`src/rtl/mem_arbiter_if.sv`:
```
// Request/grant/read-return bundle between one bus master and the memory arbiter.
// The master drives the command; the arbiter returns grant, read-valid and read data.
interface mem_arbiter_if #(
    parameter int unsigned AW = 32,
    parameter int unsigned DW = 32
);
    localparam int unsigned MW = DW / 8;

    logic          req;
    logic          we;
    logic [AW-1:0] addr;
    logic [DW-1:0] wdata;
    logic [MW-1:0] wmask;
    logic          gnt;
    logic          rvalid;
    logic [DW-1:0] rdata;

    modport master (
        output req, we, addr, wdata, wmask,
        input  gnt, rvalid, rdata
    );

    modport slave (
        input  req, we, addr, wdata, wmask,
        output gnt, rvalid, rdata
    );
endinterface

```
`src/rtl/mem_arbiter.sv`:
```
// Two-master arbiter for the single CPU-side port of mem: bounded-burst rotation,
// zero-latency combinational grant, and one-cycle-late read data steering.
module mem_arbiter #(
    parameter int unsigned MAX_BURST = 4,
    parameter int unsigned AW        = 32,
    parameter int unsigned DW        = 32
) (
    input  logic              clk,
    input  logic              reset,
    mem_arbiter_if.slave      m0,
    mem_arbiter_if.slave      m1,
    output logic [AW-1:0]     mem_addr,
    output logic              mem_we,
    output logic [DW-1:0]     mem_wdata,
    output logic [DW/8-1:0]   mem_wmask,
    input  logic [DW-1:0]     mem_rdata
);
    localparam int unsigned  CW      = 8;
    localparam logic [CW-1:0] MAX_CNT = CW'(MAX_BURST);

    typedef enum logic [1:0] {
        IDLE = 2'd0,
        OWN0 = 2'd1,
        OWN1 = 2'd2
    } owner_e;

    owner_e        owner_q;
    logic          last_q;
    logic [CW-1:0] cnt_q;
    logic [1:0]    rd_pend_q;

    logic          gnt0_c;
    logic          gnt1_c;
    logic          below_max_c;
    logic [CW-1:0] cnt_inc_c;

    assign below_max_c = (cnt_q < MAX_CNT);
    assign cnt_inc_c   = below_max_c ? (cnt_q + CW'(1)) : cnt_q;

    // Grant: owner keeps the port until its burst is spent and the other master waits.
    always_comb begin
        gnt0_c = 1'b0;
        gnt1_c = 1'b0;
        if (reset) begin
            case (owner_q)
                OWN0: begin
                    if (m0.req && (!m1.req || below_max_c)) begin
                        gnt0_c = 1'b1;
                    end else if (m1.req) begin
                        gnt1_c = 1'b1;
                    end
                end
                OWN1: begin
                    if (m1.req && (!m0.req || below_max_c)) begin
                        gnt1_c = 1'b1;
                    end else if (m0.req) begin
                        gnt0_c = 1'b1;
                    end
                end
                default: begin
                    gnt0_c = m0.req && (!m1.req || last_q);
                    gnt1_c = m1.req && !gnt0_c;
                end
            endcase
        end
    end

    // Ownership, burst count and pending-read tracking.
    always_ff @(posedge clk) begin
        if (!reset) begin
            owner_q   <= IDLE;
            last_q    <= 1'b1;
            cnt_q     <= '0;
            rd_pend_q <= '0;
        end else begin
            rd_pend_q <= {gnt1_c & ~m1.we, gnt0_c & ~m0.we};
            if (gnt0_c) begin
                owner_q <= OWN0;
                last_q  <= 1'b0;
                cnt_q   <= (owner_q == OWN0) ? cnt_inc_c : CW'(1);
            end else if (gnt1_c) begin
                owner_q <= OWN1;
                last_q  <= 1'b1;
                cnt_q   <= (owner_q == OWN1) ? cnt_inc_c : CW'(1);
            end else begin
                owner_q <= IDLE;
                cnt_q   <= '0;
            end
        end
    end

    // Command mux defaults to master 0; the write strobe is gated by the grant.
    assign mem_addr  = gnt1_c ? m1.addr  : m0.addr;
    assign mem_wdata = gnt1_c ? m1.wdata : m0.wdata;
    assign mem_wmask = gnt1_c ? m1.wmask : m0.wmask;
    assign mem_we    = (gnt0_c & m0.we) | (gnt1_c & m1.we);

    assign m0.gnt    = gnt0_c;
    assign m1.gnt    = gnt1_c;
    assign m0.rvalid = rd_pend_q[0];
    assign m1.rvalid = rd_pend_q[1];
    assign m0.rdata  = mem_rdata;
    assign m1.rdata  = mem_rdata;
endmodule

```
`src/flat_wrapper.sv`:
```
// flat-port wrapper written by rule: the top's interface ports become plain ports
module mem_arbiter_flat 
#(
    parameter int unsigned MAX_BURST = 4,
    parameter int unsigned AW        = 32,
    parameter int unsigned DW        = 32
)
  (clk, reset, mem_addr, mem_we, mem_wdata, mem_wmask, mem_rdata, m0_req, m0_we, m0_addr, m0_wdata, m0_wmask, m0_gnt, m0_rvalid, m0_rdata, m1_req, m1_we, m1_addr, m1_wdata, m1_wmask, m1_gnt, m1_rvalid, m1_rdata);
  mem_arbiter_if #(.AW(AW), .DW(DW)) m0_i ();
  mem_arbiter_if #(.AW(AW), .DW(DW)) m1_i ();
  input  logic clk;
  input  logic reset;
  output logic [AW-1:0] mem_addr;
  output logic mem_we;
  output logic [DW-1:0] mem_wdata;
  output logic [DW/8-1:0] mem_wmask;
  input  logic [DW-1:0] mem_rdata;
  input wire logic [$bits(m0_i.req)-1:0] m0_req;
  input wire logic [$bits(m0_i.we)-1:0] m0_we;
  input wire logic [$bits(m0_i.addr)-1:0] m0_addr;
  input wire logic [$bits(m0_i.wdata)-1:0] m0_wdata;
  input wire logic [$bits(m0_i.wmask)-1:0] m0_wmask;
  output wire logic [$bits(m0_i.gnt)-1:0] m0_gnt;
  output wire logic [$bits(m0_i.rvalid)-1:0] m0_rvalid;
  output wire logic [$bits(m0_i.rdata)-1:0] m0_rdata;
  input wire logic [$bits(m1_i.req)-1:0] m1_req;
  input wire logic [$bits(m1_i.we)-1:0] m1_we;
  input wire logic [$bits(m1_i.addr)-1:0] m1_addr;
  input wire logic [$bits(m1_i.wdata)-1:0] m1_wdata;
  input wire logic [$bits(m1_i.wmask)-1:0] m1_wmask;
  output wire logic [$bits(m1_i.gnt)-1:0] m1_gnt;
  output wire logic [$bits(m1_i.rvalid)-1:0] m1_rvalid;
  output wire logic [$bits(m1_i.rdata)-1:0] m1_rdata;
  assign m0_i.req = m0_req;
  assign m0_i.we = m0_we;
  assign m0_i.addr = m0_addr;
  assign m0_i.wdata = m0_wdata;
  assign m0_i.wmask = m0_wmask;
  assign m0_gnt = m0_i.gnt;
  assign m0_rvalid = m0_i.rvalid;
  assign m0_rdata = m0_i.rdata;
  assign m1_i.req = m1_req;
  assign m1_i.we = m1_we;
  assign m1_i.addr = m1_addr;
  assign m1_i.wdata = m1_wdata;
  assign m1_i.wmask = m1_wmask;
  assign m1_gnt = m1_i.gnt;
  assign m1_rvalid = m1_i.rvalid;
  assign m1_rdata = m1_i.rdata;
  mem_arbiter #(.MAX_BURST(MAX_BURST), .AW(AW), .DW(DW)) u_core (.clk(clk), .reset(reset), .m0(m0_i), .m1(m1_i), .mem_addr(mem_addr), .mem_we(mem_we), .mem_wdata(mem_wdata), .mem_wmask(mem_wmask), .mem_rdata(mem_rdata));
endmodule
```
`config.mk`:
```
export PLATFORM = ihp-sg13g2
export DESIGN_NAME = mem_arbiter_flat
export DESIGN_NICKNAME = d
export VERILOG_FILES = /design/src/rtl/mem_arbiter_if.sv /design/src/rtl/mem_arbiter.sv /design/src/flat_wrapper.sv
export SDC_FILE = /design/constraint.sdc
export NUM_CORES = 1
export LEC_CHECK = 0
export ABC_CLOCK_PERIOD_IN_PS = 3300
export BUFFER_PORTS_ARGS = -buffer_cell sg13g2_buf_2
export CORE_MARGIN = 20
export CORE_UTILIZATION = 36
export DETAILED_ROUTE_END_ITERATION = 16
export GPL_ROUTABILITY_DRIVEN = 0
export PLACE_DENSITY = 0.89
export SLEW_MARGIN = 30
export SYNTH_ARGS = -nofsm -noshare
export SYNTH_HDL_FRONTEND = slang
export SYNTH_SLANG_ARGS = --single-unit
export TNS_END_PERCENT = 10
```
`constraint.sdc`:
```
create_clock -name clk -period 3.3 [get_ports clk]
set_input_delay 0.33 -clock clk [delete_from_list [all_inputs] [get_ports clk]]
set_output_delay 0.33 -clock clk [all_outputs]
set_load 0.01 [all_outputs]
```
==> impl_metrics.json, run 1 <==
{
  "fp-row-count": 24,
  "final_cell_area_sq_mm": 0.00466,
  "r2r_end": "u_core.rd_pend_q[1]",
  "min_path_type": "primary input to flop",
  "ys_warn_count": 1,
  "grt_pass1_wl_mm": 17.5,
  "n_antenna_cell": 0,
  "r2r_setup_slack_ns": 1.85,
  "arrival_ns": 2.00,
  "wl_mm": 13.3,
  "die-area_sq_mm": 0.0185,
  "syn_area_per_cell_sq_um": 15.3,
  "wl_per_cell_um": 34.5,
  "min-delay-start": "m0_we",
  "critPathMaxFanout": 8,
  "yosysUniqueCellTypes": 28,
  "nWellTaps": 0,
  "cts_sinks": 13,
  "root_buffer": "buf_4",
  "setup_viol": 0,
  "cts_resized": 0,
  "place_area_sq_mm": 0.00462,
  "grt_util_all_layers_pct": 9.04,
  "dpl.hpwl_mm": 12.1,
  "clockBufferDepth": 2,
  "tightest_slew_ns": 0.382,
  "ant_nets": 0,
  "p_total_mw": 0.520,
  "detail_route.vias_per_cell": 5.45,
  "nets": 560,
  "reg2reg_depth": 5,
  "power-per-cell-area_mw_per_mm2": 111,
  "antenna_found_initial": 0,
  "grt_overflow": 0,
  "cts_buffers": 3,
  "drv_slew": 0,
  "yosysSeqAreaShare_pct": 19.2,
  "peakVddDrop_uv": 1300,
  "power_switching_mw": 0.131,
  "die_h_um": 136,
  "clock_latency_ns": 0.18,
  "finalCriticalPeriod_ns": 2.33,
  "port_buffers": 214,
  "first_pass_iters": 4,
  "syn_inst": 216,
  "p_comb_share_pct": 43.7,
  "hold_depth": 2,
  "crit_type": "flop to output pin",
  "min_to": "u_core.rd_pend_q[0]",
  "endpoint_kind": "output pin",
  "max-cap-violations": 0,
  "p_leak_nw": 287,
  "core_sq_mm": 0.00867,
  "grt_max_degree": 9,
  "rsz0062_at_grt": "no",
  "io_pins": 311,
  "drc": 0,
  "p_int_mw": 0.388,
  "drv_fanout": 0,
  "skew_ns": 0.00487,
  "fmax_mhz": 430,
  "pwr-share-seq_pct": 43.0,
  "path_clk_slew_ns": 0.05,
  "status": "finished, final reports clean",
  "hold_buffers": 0,
  "cts_tree": "done",
  "syn_to_final_growth_pct": 40.9,
  "cp-start-kind": "flop",
  "drtIter0Drc": 215,
  "drive_gt1_share_pct": 57.9,
  "via_count": 2100,
  "finalCritPeriodShare_pct": 70.5,
  "grt_pass1_vias": 2173,
  "synthFlopType": "dfrbpq_1",
  "die_w_um": 136,
  "crit_required_ns": 2.97,
  "reg2reg_from": "u_core.cnt_q[7]",
  "cts_setup_buffers": 0,
  "synth_seq_cells": 13,
  "final.setup.tns_ns": 0,
  "switching_share_pct": 25.3,
  "htreeDepth": 1,
  "relSlewSlack_pct": 84.8,
  "start_util_pct": 38.2,
  "netlist_area_sq_mm": 0.00331,
  "finalHoldViolations": 0,
  "clkPwrFrac_pct": 13.3
}
==> placed cells by master, fill, tap and decap left out, drive strengths merged <==
cell / count
nor2b: 4
mux2: 68
nand2: 4
tiehi: 13
a221oi: 1
xor2: 2
xnor2: 1
nor4: 3
or2: 1
and2: 8
buf: 228
nor3: 5
nor2: 5
nand3: 4
dfrbpq: 13
and4: 2
a22oi: 1
a21oi: 6
or4: 2
inv: 6
nand3b: 2
nand2b: 2
o21ai: 4
==> cells by family after synthesis <==
kind of cell           count (synthesis)  share of synthesized area [%]
AO/OA/AOI/OAI                         12                           3.67
XOR/XNOR                               3                           1.32
buffers and inverters                 77                           25.2
flip-flops                            13                           19.2
multiplexers                          68                           37.3
other                                  1                          0.219
AND/OR/NAND/NOR                       42                           13.2
==> registers in the layout, indices dropped and copies added (netlist names) <==
name	flops
u_core.cnt_q	8
u_core.owner_q	2
u_core.rd_pend_q	2
u_core.last_q	1
==> worst max-delay path, cell delays in order (launching register included) <==
cell	delay [ns]
dfrbpq_1	0.20
nor4_2	0.27
a21oi_2	0.13
nor4_2	0.36
buf_1	0.24
buf_1	0.28
mux2_1	0.23
buf_2	0.10
==> cell type report <==
class	instances	area, sq um
fill	490	4000
timing repair buffer	225	2020
multi-input combinational	125	1830
sequential	13	637
tie	13	94.3
clock buffer	3	43.5
inverter	5	27.2
clock inverter	1	5.44
==> metrics by stage <==
step	utilization (%)	worst slack (ns)	hold slack (ns)	instances
after floorplan	-	1.88	0.263	228
after global routing	53.8	0.795	0.264	385
after CTS	53.8	0.930	0.265	385
after detailed placement	53.3	1.14	0.285	381
after global placement	53.3	1.25	0.274	381
final	53.8	0.974	0.270	385
==> power groups by stage <==
stage                     registers [mW]  logic [mW]  clock network [mW]
after floorplan                    0.225       0.151                   0
after global placement             0.226       0.220                   0
after detailed placement           0.226       0.227                   0
after CTS                          0.223       0.228              0.0704
after global routing               0.224       0.241              0.0760
final                              0.223       0.227              0.0692
==> how the worst max path moves through the flow <==
stage | from | to | slack, ns | cells past startpoint
6_report | u_core.cnt_q[7] | mem_addr[0] | 0.97 | 7
5_1_grt | u_core.cnt_q[7] | mem_addr[9] | 0.80 | 7
4_1_cts | u_core.cnt_q[7] | mem_addr[0] | 0.93 | 7
3_5_place_dp | u_core.cnt_q[7] | mem_addr[0] | 1.14 | 7
3_3_place_gp | u_core.cnt_q[7] | mem_addr[9] | 1.25 | 7
2_1_floorplan | u_core.cnt_q[7] | mem_addr[25] | 1.88 | 6
==> cell usage after synthesis (2+ instances only) <==
master    instances  share of area, %
mux2_1           68                37
buf_1            64                14
dfrbpq_1         13                19
and2_1            8               2.2
buf_16            7               9.6
a21oi_1           5               1.4
inv_1             5              0.82
nor2_1            5               1.1
nand2_1           4              0.88
nand3_1           4               1.1
nor2b_1           4               1.1
o21ai_1           4               1.1
nor3_1            3              0.82
and4_1            2              0.88
nand2b_1          2              0.55
nand3b_1          2              0.77
nor3_2            2              0.99
nor4_2            2               1.3
or4_1             2              0.88
xor2_1            2              0.88
==> metal layers <==
layer   track usage, %  wire length [um]  up-vias
Metal5               0                 0        -
Metal4           0.493               323        0
Metal3            14.9              5900       53
Metal2            21.6              7050     1029
Metal1               -                 -     1018
(Power assumes the default switching activity.)
==> inputs of run 2 (changes only) <==
ABC_CLOCK_PERIOD_IN_PS = 2200   (was 3300)
CORE_UTILIZATION = 33   (was 36)
PLACE_DENSITY = 0.83   (was 0.89)
clock period = 2.2 ns   (was 3.3 ns; I/O delays follow)
==> run 2 against run 1 <==
Power rose by 50%. Setup slack got worse by 0.78 ns. Routed wire length shrank 2.0%. Clock skew fell by 0.0045 ns. Non-clock buffer count increased by 1. Global-route usage fell by 0.55 points. Clock power up 44%. Cell count is 0.26% higher. Sequential share of layout area is essentially flat. Sequential power rose by 50%. Combinational power is 51% higher. Largest cell class unchanged.
==> impl_metrics.json, run 2 (synthesized netlist as in run 1, its figures left out) <==
{
  "grt_max_degree": 9,
  "final_cell_area_sq_mm": 0.00467,
  "fp-row-count": 25,
  "reg2reg_from": "u_core.cnt_q[7]",
  "drive_gt1_share_pct": 58.0,
  "n_antenna_cell": 0,
  "crit_start": "u_core.cnt_q[7]",
  "finalCriticalPeriod_ns": 2.00,
  "relSlewSlack_pct": 90.3,
  "drv_slew": 0,
  "rsz0062_at_grt": "no",
  "cts_tree": "done",
  "ant_nets": 0,
  "grt_pass1_vias": 2157,
  "clockBufferDepth": 2,
  "crit_type": "flop to output pin",
  "hold_buffers": 0,
  "first_pass_iters": 4,
  "grt_overflow": 0,
  "largest_register_ffs": 8,
  "fin_ws_ns": 0.198,
  "detail_route.vias_per_cell": 5.22,
  "peakVddDrop_uv": 2340,
  "root_buffer": "buf_4",
  "cp-start-kind": "flop",
  "min-delay-start": "m1_we",
  "regMostFlops": "u_core.cnt_q",
  "die_w_um": 140,
  "wl_metal3_mm": 6.11,
  "endpoint_kind": "output pin",
  "drv_fanout": 0,
  "power-per-cell-area_mw_per_mm2": 167,
  "max-cap-violations": 0,
  "core_sq_mm": 0.00943,
  "min_path_type": "primary input to flop",
  "die_h_um": 140,
  "critPathMaxFanout": 8,
  "cts_setup_buffers": 0,
  "p_total_mw": 0.778,
  "drtIter0Drc": 104,
  "path_clk_slew_ns": 0.04,
  "antenna_found_initial": 0,
  "cts_buffers": 3,
  "mostFrequentLayoutCells": "buf_2 (216), mux2_1 (68), dfrbpq_1 (13), tiehi (13), buf_1 (10)",
  "grt_util_all_layers_pct": 8.49,
  "final_util_pct": 49.5,
  "status": "finished, final reports clean",
  "wl_mm": 13.0,
  "start_util_pct": 35.1,
  "crit_required_ns": 1.98,
  "finalHoldViolations": 0,
  "worst_hold_slack_ns": 0.162,
  "fmax_mhz": 499,
  "largest_registers": "u_core.cnt_q x8, u_core.owner_q x2, u_core.rd_pend_q x2",
  "skew_ns": 0.000393,
  "dp_cells": 382,
  "place_area_sq_mm": 0.00462,
  "syn_to_final_growth_pct": 41.2,
  "tightest_slew_ns": 0.244,
  "arrival_ns": 1.78,
  "setup_viol": 0,
  "nWellTaps": 0,
  "cts_sinks": 13,
  "nets": 561,
  "htreeDepth": 1,
  "grt_pass1_wl_mm": 17.6,
  "cts_resized": 0,
  "final_common_cell": "buf_2",
  "stdcell_count": 386,
  "io_pins": 311,
  "die-area_sq_mm": 0.0196,
  "wl_metal2_mm": 6.67,
  "p_leak_nw": 330,
  "port_buffers": 214,
  "final.setup.tns_ns": 0,
  "pre_cts_ws_ns": 0.384,
  "dr_wl_metal4_um": 205,
  "via_count": 2013,
  "wl_per_cell_um": 33.7,
  "dpl.hpwl_mm": 11.9,
  "finalCritPeriodShare_pct": 91.0,
  "clock_latency_ns": 0.17,
  "drc": 0
}
==> run 2: cell types whose count changed in the layout (fill, tap and decap cells not counted), sizes merged <==
cell	before	now
buf	228	229
==> run 2: worst paths after layout <==
kind / to / slack [ns] / cells past startpoint
worst min register to register: u_core.cnt_q[3] / 0.29 / 1
worst max register to register: u_core.rd_pend_q[1] / 0.98 / 5
worst max-delay path: mem_wdata[9] / 0.20 / 7
worst min-delay path: u_core.rd_pend_q[1] / 0.16 / 2
==> run 2: routing by layer <==
metal	vias up	share of wire, %	track usage, %
Metal1	1021	-	-
Metal2	939	51	19.7
Metal3	50	47	14.6
Metal4	3	1.6	0.215
Metal5	-	0.12	0
==> run 2: area by class of cell <==
class | instances | area (sq um)
flip-flops and latches | 13 | 637
fillers | 567 | 4760
repair buffers | 226 | 2030
clock buffers | 3 | 43.5
inverters | 5 | 27.2
tie cells | 13 | 94.3
multi-input cells | 125 | 1830
clock inverters | 1 | 5.44
==> run 2: power breakdown <==
part | internal (mW) | total [mW] | switching, mW
Clock | 0.0516 | 0.0998 | 0.0479
Combinational | 0.203 | 0.343 | 0.141
Sequential | 0.328 | 0.335 | 0.00676
Total | 0.583 | 0.778 | 0.195
==> run 2: worst max-delay path, stage by stage (launching register included) <==
cell      delay (ns)
dfrbpq_1        0.20
nor4_2          0.25
a21oi_2         0.13
nor4_2          0.24
buf_1           0.24
buf_1           0.26
mux2_1          0.22
buf_2           0.09
==> inputs of run 3 (changes only) <==
BUFFER_PORTS_ARGS = -buffer_cell sg13g2_buf_1   (was -buffer_cell sg13g2_buf_2)
==> run 3 against run 2 <==
Design area is 8.2% lower. First-iteration DRC count is 64% higher. Sequential power hardly changed. Largest cell class is now multi-input gates. Critical path depth stayed put. Global-route usage is 0.28 points lower. Cell count stayed put. Routed wire length is 3.1% lower. Critical endpoint is now mem_wdata[0]. Flip-flop and latch count stayed put. Sequential share of layout area is 1.2 points higher.
==> impl_metrics.json, run 3 (synthesized netlist as in run 1, its figures left out) <==
{
  "grt_max_degree": 9,
  "finalCritPeriodShare_pct": 90.3,
  "final.setup.tns_ns": 0,
  "start_util_pct": 35.1,
  "arrival_ns": 1.77,
  "die_h_um": 140,
  "ant_nets": 0,
  "via_count": 2110,
  "fin_ws_ns": 0.213,
  "worst_hold_slack_ns": 0.169,
  "skew_ns": 0.000567,
  "critPathMaxFanout": 8,
  "status": "finished, final reports clean",
  "port_buffers": 214,
  "grt_pass1_wl_mm": 17.3,
  "path_clk_slew_ns": 0.05,
  "max-cap-violations": 0,
  "dpl.hpwl_mm": 11.7,
  "crit_type": "flop to output pin",
  "die_w_um": 140,
  "n_antenna_cell": 0,
  "drc": 0,
  "p_total_mw": 0.730,
  "endpoint_kind": "output pin",
  "min_path_type": "primary input to flop",
  "htreeDepth": 1,
  "fmax_mhz": 503,
  "root_buffer": "buf_4",
  "cp_num_buf_inv": 3,
  "rsz0062_at_grt": "no",
  "r2r_setup_slack_ns": 0.83,
  "grt_util_all_layers_pct": 8.21,
  "antenna_found_initial": 0,
  "final_common_cell": "buf_1",
  "cp_top_family": "buffers and inverters",
  "hold_depth": 2,
  "core_sq_mm": 0.00943,
  "largest_registers": "u_core.cnt_q x8, u_core.owner_q x2, u_core.rd_pend_q x2",
  "slowest_delay_ns": 0.28,
  "nWellTaps": 0,
  "cts_buffers": 3,
  "drtIter0Drc": 171,
  "reg2reg_from": "u_core.cnt_q[7]",
  "finalHoldViolations": 0,
  "cp.depth": 7,
  "mostFrequentLayoutCells": "buf_1 (222), mux2_1 (68), dfrbpq_1 (13), tiehi (13), and2_1 (8)",
  "min-delay-start": "m0_we",
  "cts_sinks": 13,
  "p_int_mw": 0.537,
  "hold_buffers": 0,
  "wl_per_cell_um": 32.7,
  "switching_share_pct": 26.4,
  "power_switching_mw": 0.193,
  "tightest_slew_ns": 0.279,
  "syn_to_final_growth_pct": 29.5,
  "cts_tree": "done",
  "place_area_sq_mm": 0.00424,
  "clockBufferDepth": 2,
  "clkPwrFrac_pct": 13.6,
  "crit_slowest_cell": "nor4_2",
  "fp-row-count": 25,
  "finalCriticalPeriod_ns": 1.99,
  "largest_register_ffs": 8,
  "drv_fanout": 0,
  "io_pins": 311,
  "crit_required_ns": 1.98,
  "drive_gt1_share_pct": 3.11,
  "die-area_sq_mm": 0.0196,
  "wl_mm": 12.6,
  "grt_pass1_vias": 2147,
  "setup_viol": 0,
  "path_cells": "nor4_2, a21oi_2, nor4_2, buf_2, buf_1, mux2_1, buf_1",
  "pre_cts_ws_ns": 0.328,
  "grt_overflow": 0,
  "cp-start-kind": "flop",
  "first_pass_iters": 4,
  "peakVddDrop_uv": 2160,
  "detail_route.vias_per_cell": 5.47,
  "nets": 561,
  "min_to": "u_core.rd_pend_q[0]",
  "power-per-cell-area_mw_per_mm2": 170,
  "p_leak_nw": 341,
  "clock_latency_ns": 0.17,
  "regMostFlops": "u_core.cnt_q",
  "relSlewSlack_pct": 88.9,
  "pwr-share-seq_pct": 45.9,
  "final_cell_area_sq_mm": 0.00429,
  "p_comb_share_pct": 40.5,
  "reg2reg_depth": 6,
  "r2r_end": "u_core.rd_pend_q[1]",
  "drv_slew": 0
}
==> run 3: cell count changes in the layout (fill, tap and decap cells not counted) <==
cell	change
buf_2	-212
buf_1	+212
==> run 3: final cells by class <==
cell class,count,area [sq um]
tie cells,13,94.3
clock inverters,1,5.44
flip-flops and latches,13,637
clock buffers,3,43.5
repair buffers,226,1650
multi-input cells,125,1830
inverters,5,27.2
fillers,590,5150
==> run 3: timing repair <==
| action | 4_1_cts | 5_1_grt |
|---|---|---|
| setup buffers | 0 | 0 |
| setup endpoints to repair | 0 | 8 |
| resized for setup | 0 | 1 |
==> run 3: routing by layer <==
metal   track usage [%]  part of all wire [%]  up-vias  wire [um]
Metal2             19.8                    51     1010       6430
Metal4           0.0955                   2.5        0        312
Metal3             13.7                    47       74       5870
Metal5                0                     0        -          0
Metal1                -                     -     1026          -
==> run 3: through the flow <==
stage | util, % | instances
2_1_floorplan | - | 228
3_3_place_gp | 44.9 | 382
3_5_place_dp | 44.9 | 382
4_1_cts | 45.4 | 386
5_1_grt | 45.5 | 386
6_report | 45.5 | 386
==> run 3: power by group through the flow <==
stage / combinational [mW] / clock (mW) / sequential (mW)
6_report: 0.296 / 0.0994 / 0.335
5_1_grt: 0.318 / 0.111 / 0.335
4_1_cts: 0.296 / 0.104 / 0.335
3_5_place_dp: 0.294 / 0 / 0.339
3_3_place_gp: 0.286 / 0 / 0.339
2_1_floorplan: 0.226 / 0 / 0.338
==> run 3: worst max path at each step <==
stage                         start           end  slack (ns)
finish              u_core.cnt_q[7]  mem_wdata[0]        0.21
global route        u_core.cnt_q[7]  mem_wdata[0]        0.04
CTS                 u_core.cnt_q[7]  mem_wdata[0]        0.12
detailed placement  u_core.cnt_q[7]  mem_wdata[0]        0.33
global placement    u_core.cnt_q[7]   mem_addr[1]        0.39
floorplan           u_core.cnt_q[7]  mem_addr[25]        0.89
